--- src/rtl/branch_sequencer.sv ---
// Control-flow sequencer: decodes branch micro-ops and drives the PC jump inputs.
// Also owns the return-address stack, the post-redirect flush window and the halt/fault state.
module branch_sequencer #(
    parameter int STACK_DEPTH  = 8,
    parameter int FLUSH_CYCLES = 1,
    parameter int ADDR_W       = 16
) (
    input  logic                         clk,
    input  logic                         rst,
    input  logic                         op_valid,
    input  logic [2:0]                   op,
    input  logic [ADDR_W-1:0]            target,
    input  logic [ADDR_W-1:0]            pc,
    input  logic                         zero_flag,
    output logic                         jmp_en,
    output logic [ADDR_W-1:0]            jmp_addr,
    output logic                         flush,
    output logic                         halted,
    output logic [1:0]                   err,
    output logic [$clog2(STACK_DEPTH):0] sp
);

    localparam int IDX_W = $clog2(STACK_DEPTH);
    localparam int SP_W  = IDX_W + 1;

    localparam logic [2:0] OP_JMP  = 3'd1;
    localparam logic [2:0] OP_JZ   = 3'd2;
    localparam logic [2:0] OP_JNZ  = 3'd3;
    localparam logic [2:0] OP_CALL = 3'd4;
    localparam logic [2:0] OP_RET  = 3'd5;
    localparam logic [2:0] OP_HALT = 3'd6;

    localparam logic [1:0] ST_RUN   = 2'd0;
    localparam logic [1:0] ST_FLUSH = 2'd1;
    localparam logic [1:0] ST_HALT  = 2'd2;

    localparam logic [1:0] ERR_NONE = 2'd0;
    localparam logic [1:0] ERR_OVF  = 2'd1;
    localparam logic [1:0] ERR_UNF  = 2'd2;

    localparam logic [SP_W-1:0] SP_FULL    = SP_W'(STACK_DEPTH);
    localparam logic [3:0]      FLUSH_LOAD = 4'(FLUSH_CYCLES);
    localparam bit              HAS_FLUSH  = (FLUSH_CYCLES != 0);

    logic [1:0]        state, state_nx;
    logic [3:0]        flush_cnt, flush_cnt_nx;
    logic [SP_W-1:0]   sp_nx;
    logic [1:0]        err_q, fault;
    logic              push, redirect;
    logic [IDX_W-1:0]  push_idx, pop_idx;
    logic [ADDR_W-1:0] ret_addr;

    logic [ADDR_W-1:0] stack [STACK_DEPTH];

    assign push_idx = IDX_W'(sp);
    assign pop_idx  = IDX_W'(sp - SP_W'(1));
    assign ret_addr = pc + ADDR_W'(1);

    // NOTE: every signal written here gets a default first so no path can infer a latch.
    always_comb begin
        jmp_en       = 1'b0;
        jmp_addr     = '0;
        state_nx     = state;
        flush_cnt_nx = flush_cnt;
        sp_nx        = sp;
        fault        = ERR_NONE;
        push         = 1'b0;
        redirect     = 1'b0;
        if (!rst) begin
            case (state)
                ST_RUN: begin
                    if (op_valid) begin
                        case (op)
                            OP_JMP:  redirect = 1'b1;
                            OP_JZ:   redirect = zero_flag;
                            OP_JNZ:  redirect = !zero_flag;
                            OP_CALL: begin
                                if (sp != SP_FULL) begin
                                    push     = 1'b1;
                                    sp_nx    = sp + SP_W'(1);
                                    redirect = 1'b1;
                                end else begin
                                    fault    = ERR_OVF;
                                    state_nx = ST_HALT;
                                end
                            end
                            OP_RET: begin
                                if (sp != '0) begin
                                    sp_nx    = sp - SP_W'(1);
                                    redirect = 1'b1;
                                end else begin
                                    fault    = ERR_UNF;
                                    state_nx = ST_HALT;
                                end
                            end
                            OP_HALT: begin
                                jmp_en   = 1'b1;
                                jmp_addr = pc;
                                state_nx = ST_HALT;
                            end
                            default: ;
                        endcase
                        if (redirect) begin
                            jmp_en   = 1'b1;
                            jmp_addr = (op == OP_RET) ? stack[pop_idx] : target;
                            if (HAS_FLUSH) begin
                                state_nx     = ST_FLUSH;
                                flush_cnt_nx = FLUSH_LOAD;
                            end
                        end
                    end
                end
                ST_FLUSH: begin
                    // Counter holds the flush cycles still owed, including this one.
                    if (flush_cnt <= 4'd1) begin
                        state_nx     = ST_RUN;
                        flush_cnt_nx = '0;
                    end else begin
                        flush_cnt_nx = flush_cnt - 4'd1;
                    end
                end
                ST_HALT: begin
                    jmp_en   = 1'b1;
                    jmp_addr = pc;
                end
                default: state_nx = ST_RUN;
            endcase
        end
    end

    // NOTE: sequential state uses non-blocking assignments so all registers update together.
    always_ff @(posedge clk) begin
        if (rst) begin
            state     <= ST_RUN;
            flush_cnt <= '0;
            sp        <= '0;
            err_q     <= ERR_NONE;
        end else begin
            state     <= state_nx;
            flush_cnt <= flush_cnt_nx;
            sp        <= sp_nx;
            if (err_q == ERR_NONE)
                err_q <= fault;
        end
    end

    // NOTE: stack storage is deliberately not reset; sp alone defines which entries are live.
    always_ff @(posedge clk) begin
        if (push)
            stack[push_idx] <= ret_addr;
    end

    assign flush  = (state == ST_FLUSH);
    assign halted = (state == ST_HALT);
    assign err    = err_q;

endmodule

--- config.mk ---
export PLATFORM = ihp-sg13g2
export DESIGN_NAME = branch_sequencer
export DESIGN_NICKNAME = d
export VERILOG_FILES = /design/src/rtl/branch_sequencer.sv
export SDC_FILE = /design/constraint.sdc
export NUM_CORES = 1
export LEC_CHECK = 0
export ABC_AREA = 1
export BUFFER_PORTS_ARGS = -buffer_cell sg13g2_buf_2
export CORE_UTILIZATION = 54
export DETAILED_ROUTE_END_ITERATION = 10
export GPL_ROUTABILITY_DRIVEN = 0
export GPL_TIMING_DRIVEN = 1
export PLACE_DENSITY = 0.79
export SYNTH_ARGS = -nofsm -noshare
export SYNTH_HDL_FRONTEND = slang
export SYNTH_SLANG_ARGS = --single-unit
--- constraint.sdc ---
create_clock -name clk -period 1.5 [get_ports clk]
set_input_delay 0.075 -clock clk [delete_from_list [all_inputs] [get_ports clk]]
set_output_delay 0.075 -clock clk [all_outputs]
set_load 0.02 [all_outputs]
==> results.toml, run 1 <==
[clock_tree]
clk_latency_ps = 370
clkSinkCount = 140
root_buffer = "buf_8"
path_clk_slew_ps = 30
cts_tree = "done"
h-tree-depth = 5
cts-buffers-inserted = 49
clk_path_buf_depth = 3

[sta]
setup_viol_count_final = 29
drv_fanout = 1
fin_crit_ps = 1750
hold_violations = 0
clock_skew_ps = 6.09
worstMarginPinSlew_ps = 387
max-slew-margin-rel_pct = 84.6
whs_ps = 60.2
rsz0062_at_grt = "yes"
drv_slew = 0
fin_tns_setup_ps = -4440
post-route-period-util_pct = 117
fmax_mhz = 570
setup_slack_ps = -254

[route]
metal3_length_mm = 12.9
wl_metal2_mm = 15.9
maxUsedRoutingLayer = "Metal5"
viasPerCell = 5.88
detail_route.wl_per_cell_um = 25.3
wirelength_mm = 31.0
drc_errors = 0
num_vias = 7203
ant_nets = 0
metal4WireLength_mm = 2.14
dr.pass1.iters = 4
drtIter0Drc = 533

[grt]
overflow = 0
grt_pass1_wl_mm = 48.8
antenna_found_initial = 0
grt.total_usage_pct = 11.6
grt_pass1_vias = 7256
grt_max_degree = 17

[setup_path]
cp-end-kind = "output pin"
worstSetupStartpointType = "flop"
rrSetupSlack_ps = -90
cp_data_arrival_time_ps = 1680
ff2ff_path_depth = 16
critPathRequiredTime_ps = 1420
path_class = "reg2out"
worst-path-max-fanout = 6

[finish]
n_fill_cell = 988
final_cells = 1225
layout-drive-gt1-share_pct = 18.9
area_growth_pct = 36.7
fin_nets = 1254
diodes = 0

[synth]
postSynthCellCount = 865
synth_cell_type_count = 27
synth_area_sq_mm = 0.0130
synth_seq_cells = 140
synth_area_per_cell_sq_um = 15.0
synth-seq-area-share_pct = 52.7
yosysWarnings = 1

[pwr]
cellPowerDensity_mw_per_mm2 = 614
p_leak_nw = 491
power.total_mw = 10.9
vdd_ir_drop_max_v = 0.0139

[place]
dpl_worst_slack_ps = -80.1
dp_cells = 1130
hpwl_mm = 21.9
port_buffers = 63

[floorplan]
die_area_sq_mm = 0.0362
die_x_um = 190
rows = 40
tapCellCount = 0
coreArea_sq_mm = 0.0234
io_pins = 64
die_h_um = 190
initial_core_util_pct = 55.7

[worst_hold_path]
whs_path_depth = 4
hp-class = "in2reg"

[run_status]
violations = "max-fanout violations, negative setup slack"
status = "finished with violations"

[run]
cap_violations = 0
power breakdown:
group          internal (mW)  total [mW]  switching (mW)
sequential              5.36        5.45          0.0879
clock                   3.18        4.57            1.39
combinational          0.375       0.898           0.523
total                   8.92        10.9            2.00
cell usage in the layout (no fill, tap or decap), types with 31 or more instances in the layout:
cell type  instances
inv_1             84
nand2_1           93
buf_2             98
buf_8             58
a22oi_1           39
buf_1             68
tiehi            140
a221oi_1          31
a21oi_1           99
nor2_1           123
dfrbpq_1         138
o21ai_1           96
state kept, by name, summed over array words and instances, names as in the netlist:
register / count
err: 2
state: 2
flush_cnt: 4
stack: 128
sp: 4
path summary, 6_finish.rpt:
| path | startpoint | endpoint |
|---|---|---|
| min | pc[5] | stack[7][5] |
| min reg2reg | stack[1][4] | stack[1][4] |
| max | sp[1] | jmp_addr[9] |
| max reg2reg | sp[1] | stack[0][10] |
critical path, stage by stage, from the launching register on:
cell,delay (ps)
dfrbpq_2,190
nor2_2,100
buf_8,100
nor2_2,40
nor2_2,110
buf_2,110
nor2_2,40
buf_8,100
buf_1,70
buf_2,80
a221oi_1,160
o21ai_1,100
buf_2,120
metal layers:
layer   up-vias  global-route usage [%]
Metal2     3269                    29.8
Metal1     3625                       -
Metal5        -                       0
Metal4        4                   0.690
Metal3      305                    17.5
cell type report:
class | count | area (sq um) | area share, %
multi-input cells | 589 | 5380 | 30.3
inverters | 79 | 461 | 2.59
clock buffers | 49 | 1500 | 8.46
tie cells | 140 | 1020 | 5.71
clock inverters | 12 | 65.3 | 0.367
flip-flops and latches | 140 | 6860 | 38.6
repair buffers | 216 | 2490 | 14.0
stage by stage:
step,util [%],cell area (sq um)
final,76.1,17800
after CTS,75.5,17600
after global placement,66.1,15400
after detailed placement,66.1,15400
after floorplan,-,14000
after global routing,76.1,17800
cells by family after synthesis:
logic type | after synthesis | share of synthesized area, %
simple gates | 309 | 18.8
xor+xnor | 10 | 1.12
other cells | 1 | 0.0558
flops | 140 | 52.7
buf+inv | 135 | 6.58
compound gates | 270 | 20.7
synthesized netlist by cell type:
library cell	instances	share of area, %
tiehi	1	0.056
nor4_2	1	0.17
nand4_1	7	0.59
xor2_1	1	0.11
inv_1	79	3.3
and2_1	2	0.14
a221oi_1	31	3.5
xnor2_1	9	1.0
nand2_2	1	0.084
a21oi_1	101	7.0
buf_2	11	0.77
nand3_1	17	1.2
o21ai_1	96	6.7
buf_1	45	2.5
or2_1	3	0.21
a21o_1	3	0.29
nand2_1	96	5.4
nand2b_1	13	0.91
nor4_1	1	0.084
and3_1	2	0.20
nor3_1	6	0.42
nor2_1	137	7.6
nor3_2	3	0.38
nand3b_1	2	0.20
a22oi_1	39	3.3
dfrbpq_1	140	53
nor2b_1	18	1.3
timing repair:
action | 4_1_cts | 5_1_grt
setup endpoints to repair | 31 | 109
hold buffers | 3 | 0
hold endpoints to repair | 7 | 0
pin swaps | 15 | 11
gates resized for setup | 67 | 29
setup buffers | 26 | 6
Note: power is estimated with default switching activity, not from simulation.
==> inputs of run 2 (changes only) <==
- PLACE_DENSITY: 0.79 -> unset
- PLACE_DENSITY_LB_ADDON: unset -> 0.15
==> results.toml, run 2 (synthesis gave the netlist of run 1 again) <==
[place]
dpl_worst_slack_ps = -109
port_buffers = 63
dp_cells = 1129
hpwl_mm = 21.7

[finish]
area_growth_pct = 37.0
fin_nets = 1243
diodes = 0
final_common_cell = "tiehi"
reg_top3 = "stack: 128 flops, flush_cnt: 4 flops, sp: 4 flops"
largest_register_ffs = 128
layout-drive-gt1-share_pct = 19.5
top_register = "stack"
n_fill_cell = 958
finalCoreUtilization_pct = 76.3
final_cells = 1214
layout_common_cells = "140 x tiehi, 137 x dfrbpq_1, 124 x nor2_1"

[setup_path]
crit_path_cell_trace = "nor2_2 -> inv_2 -> nor2_2 -> nor2_2 -> buf_2 -> nor2_2 -> buf_8 -> nor2b_1 -> a221oi_1 -> o21ai_1 -> buf_2"
crit_buf_inv = 4
cp_data_arrival_time_ps = 1590
path_class = "reg2out"
worstSetupStartpointType = "flop"
cp_top_family = "simple AND/OR/NAND/NOR gates"
cp_common_cell = "nor2_2"
worst-path-max-fanout = 4
cp_slowest_stage_delay_ps = 190
critPathRequiredTime_ps = 1420
cp-end-kind = "output pin"
cpMaxStageDelayCell = "dfrbpq_2"

[run_status]
status = "finished with violations"
violations = "max-fanout violations, negative setup slack"

[pwr]
p_leak_nw = 497
cellPowerDensity_mw_per_mm2 = 612
p_sw_mw = 1.98
p_int_mw = 8.93
switching_share_pct = 18.2
comb_power_share_pct = 8.2
vdd_ir_drop_max_v = 0.00999
clkPwrFrac_pct = 41.8
power.total_mw = 10.9
pwr-share-seq_pct = 50.0

[grt]
grt_pass1_vias = 7022
grt_max_degree = 17
antenna_found_initial = 0
overflow = 0
grt.total_usage_pct = 11.3
grt_pass1_wl_mm = 47.2

[sta]
hold_violations = 0
fmax_mhz = 599
drv_slew = 0
worstMarginPinSlew_ps = 600
max-slew-margin-rel_pct = 76.1
drv_fanout = 1
fin_crit_ps = 1670
post-route-period-util_pct = 111
rsz0062_at_grt = "yes"
setup_viol_count_final = 17
clock_skew_ps = 8.49
setup_slack_ps = -169

[route]
wirelength_mm = 30.5
detail_route.wl_per_cell_um = 25.1
ant_nets = 0
drc_errors = 0
metal3_length_mm = 12.6
drtIter0Drc = 504
wl_metal2_mm = 16.3
viasPerCell = 5.89
num_vias = 7150
maxUsedRoutingLayer = "Metal5"
dr.pass1.iters = 5
metal4WireLength_mm = 1.51

[floorplan]
coreArea_sq_mm = 0.0234
initial_core_util_pct = 55.7
tapCellCount = 0
die_h_um = 190
die_x_um = 190
die_area_sq_mm = 0.0362
io_pins = 64
rows = 40

[clock_tree]
cts_tree = "done"
clk_path_buf_depth = 3
path_clk_slew_ps = 30
cts-buffers-inserted = 49
clkSinkCount = 140
root_buffer = "buf_8"
clk_latency_ps = 370
h-tree-depth = 5

[run]
cap_violations = 0

[worst_hold_path]
hp-class = "in2reg"
## run 2: cell count changes in the layout (fill, tap and decap cells not counted), moves of 3 or more
cell,delta
buf_2,-9
nor2b_1,-7
nor2b_2,+7
buf_1,-6
nand2_1,-3
nand2_2,+3
## run 2: what timing repair did
item / in CTS / in global routing
hold buffers: 5 / 0
pin swaps: 23 / 25
gates resized for setup: 90 / 38
cloned: 0 / 0
setup endpoints to repair: 23 / 98
setup buffers: 20 / 9
hold endpoints to repair: 9 / 0
## run 2: stage by stage
step / setup TNS (ps) / hold WS, ps / area (sq um)
finish: -2260 / 63.6 / 17800
global route: -4250 / 69.7 / 17800
CTS: -2380 / 44.1 / 17600
detailed placement: -983 / 241 / 15300
global placement: -58.0 / 239 / 15300
floorplan: 0 / 178 / 14000
## run 2: power groups by stage
| stage | Clock, mW | Combinational [mW] | Sequential (mW) |
|---|---|---|---|
| after floorplan | 0 | 0.481 | 5.46 |
| after global placement | 0 | 0.737 | 5.48 |
| after detailed placement | 0 | 0.749 | 5.49 |
| after CTS | 4.57 | 0.864 | 5.45 |
| after global routing | 4.77 | 0.986 | 5.47 |
| final | 4.56 | 0.898 | 5.46 |
## run 2: final cells by class
class	instances	area [sq um]	share of cell area [%]
sequential	140	6860	38.5
multi-input combinational	589	5420	30.4
timing repair buffer	205	2480	13.9
clock buffer	49	1500	8.44
tie	140	1020	5.70
inverter	79	472	2.65
clock inverter	12	65.3	0.366
## run 2: metal layers
layer / up-vias / global-route usage [%]
Metal2: 3276 / 29.2
Metal5: - / 0
Metal3: 256 / 17.2
Metal1: 3609 / -
Metal4: 9 / 0.234
## run 2: final timing paths
path                    start            to  slack (ps)  cells past startpoint
setup / recovery        sp[0]   jmp_addr[0]        -170                     11
hold / removal         pc[13]  stack[1][13]          60                      5
setup reg to reg        sp[0]         sp[2]          50                     10
hold reg to reg   stack[1][3]   stack[1][3]         290                      2
## run 2: tightest hold or removal path: stages
cell     delay [ps]
buf_2            60
inv_1            80
o21ai_1          60
nand2_1          60
o21ai_1          60
==> inputs of run 3 (changes only) <==
==> constraint.sdc (replaced) <==
create_clock -name clk -period 1.5 [get_ports clk]
set_input_delay 0.225 -clock clk [delete_from_list [all_inputs] [get_ports clk]]
set_output_delay 0.225 -clock clk [all_outputs]
set_load 0.02 [all_outputs]
==> results.toml, run 3 (synthesis gave the netlist of run 1 again) <==
[finish]
top_register = "stack"
diodes = 0
layout_common_cells = "140 x tiehi, 138 x dfrbpq_1, 123 x nor2_1"
final_common_cell = "tiehi"
reg_top3 = "stack: 128 flops, flush_cnt: 4 flops, sp: 4 flops"
layout-drive-gt1-share_pct = 20.9
largest_register_ffs = 128
area_growth_pct = 39.5
fin_nets = 1270

[route]
wirelength_mm = 30.5
drtIter0Drc = 469
metal4WireLength_mm = 1.57
num_vias = 7112
viasPerCell = 5.73
drc_errors = 0
metal3_length_mm = 12.9
dr.pass1.iters = 4
ant_nets = 0
detail_route.wl_per_cell_um = 24.6
wl_metal2_mm = 16.0

[clock_tree]
path_clk_slew_ps = 20
clkSinkCount = 140
h-tree-depth = 5
cts-buffers-inserted = 49
root_buffer = "buf_8"
clk_latency_ps = 370
clk_path_buf_depth = 3
cts_tree = "done"

[floorplan]
die_area_sq_mm = 0.0362
tapCellCount = 0
rows = 40
die_x_um = 190
io_pins = 64
initial_core_util_pct = 55.7
coreArea_sq_mm = 0.0234
die_h_um = 190

[setup_path]
critPathRequiredTime_ps = 1270
rr_endpoint = "stack[6][3]"
cp_data_arrival_time_ps = 1670
cp-end-kind = "output pin"
path_class = "reg2out"
worstSetupStartpointType = "flop"
r2r-start = "state[1]"
worst-path-max-fanout = 4
endpoint = "jmp_addr[4]"
rrSetupSlack_ps = 80
crit_start = "sp[1]"
ff2ff_path_depth = 13

[grt]
antenna_found_initial = 0
grt_pass1_vias = 7179
grt.total_usage_pct = 11.3
grt_max_degree = 17
grt_pass1_wl_mm = 47.1
overflow = 0

[pwr]
power.total_mw = 10.9
p_leak_nw = 475
cellPowerDensity_mw_per_mm2 = 602
vdd_ir_drop_max_v = 0.0137

[run_status]
status = "finished with violations"
violations = "max-fanout violations, negative setup slack"

[sta]
setup_slack_ps = -392
rsz0062_at_grt = "yes"
drv_slew = 0
drv_fanout = 1
whs_ps = 48.3
max-slew-margin-rel_pct = 86.0
fmax_mhz = 528
fin_tns_setup_ps = -5060
fin_crit_ps = 1890
clock_skew_ps = 10.7
worstMarginPinSlew_ps = 350
hold_violations = 0
post-route-period-util_pct = 126
setup_viol_count_final = 17

[place]
hpwl_mm = 22.6
port_buffers = 63

[worst_hold_path]
hp-class = "in2reg"
whs_path_depth = 3

[run]
cap_violations = 0
[run 3: per-stage QoR]
step	area (sq um)	setup WS [ps]	utilization (%)	instances
4_1_cts	17900	-359	76.5	1233
5_1_grt	18200	-452	77.7	1241
2_1_floorplan	14100	-99.1	-	1004
3_5_place_dp	15900	-178	68.1	1161
3_3_place_gp	15900	-86.2	68.1	1161
6_report	18200	-392	77.7	1241
[run 3: critical path: stages (launching register included)]
cell and delay, ps:
dfrbpq_2 190, nor2_2 100, buf_2 110, nor2_2 30, nor2_2 110, nor2_2 70
buf_8 90, buf_8 80, nor2b_1 70, a221oi_1 170, o21ai_1 140, buf_2 130
[run 3: how the worst min path moves through the flow]
stage	from	slack [ps]	endpoint
after floorplan	flush_cnt[3]	260	flush_cnt[3]
after global placement	stack[4][2]	280	stack[4][2]
after detailed placement	flush_cnt[3]	280	flush_cnt[3]
after CTS	op_valid	20	state[1]
after global routing	op_valid	30	state[1]
final	op_valid	50	state[1]
[run 3: timing repair]
| item | 4_1_cts | 5_1_grt |
|---|---|---|
| setup endpoints to repair | 42 | 73 |
| pin swaps | 19 | 21 |
| hold buffers | 1 | 0 |
| gates resized for setup | 59 | 37 |
| setup buffers | 12 | 11 |
| hold endpoints to repair | 2 | 0 |
[run 3: per-layer routing]
layer / global-route usage, % / vias up / share of wire, %
Metal5: 0 / - / 0.013
Metal1: - / 3649 / -
Metal3: 17.6 / 227 / 42
Metal4: 0.530 / 2 / 5.1
Metal2: 28.5 / 3234 / 52
[run 3: cell type report]
type | count | area [sq um]
multi-input combinational | 589 | 5430
fill | 952 | 5210
clock buffer | 49 | 1500
tie | 140 | 1020
sequential | 140 | 6860
timing repair buffer | 232 | 2810
clock inverter | 12 | 65.3
inverter | 79 | 461
[run 3: where the power goes]
| group | total [mW] | switching, mW | internal [mW] |
|---|---|---|---|
| sequential | 5.45 | 0.0887 | 5.36 |
| combinational | 0.921 | 0.526 | 0.396 |
| clock | 4.55 | 1.37 | 3.18 |
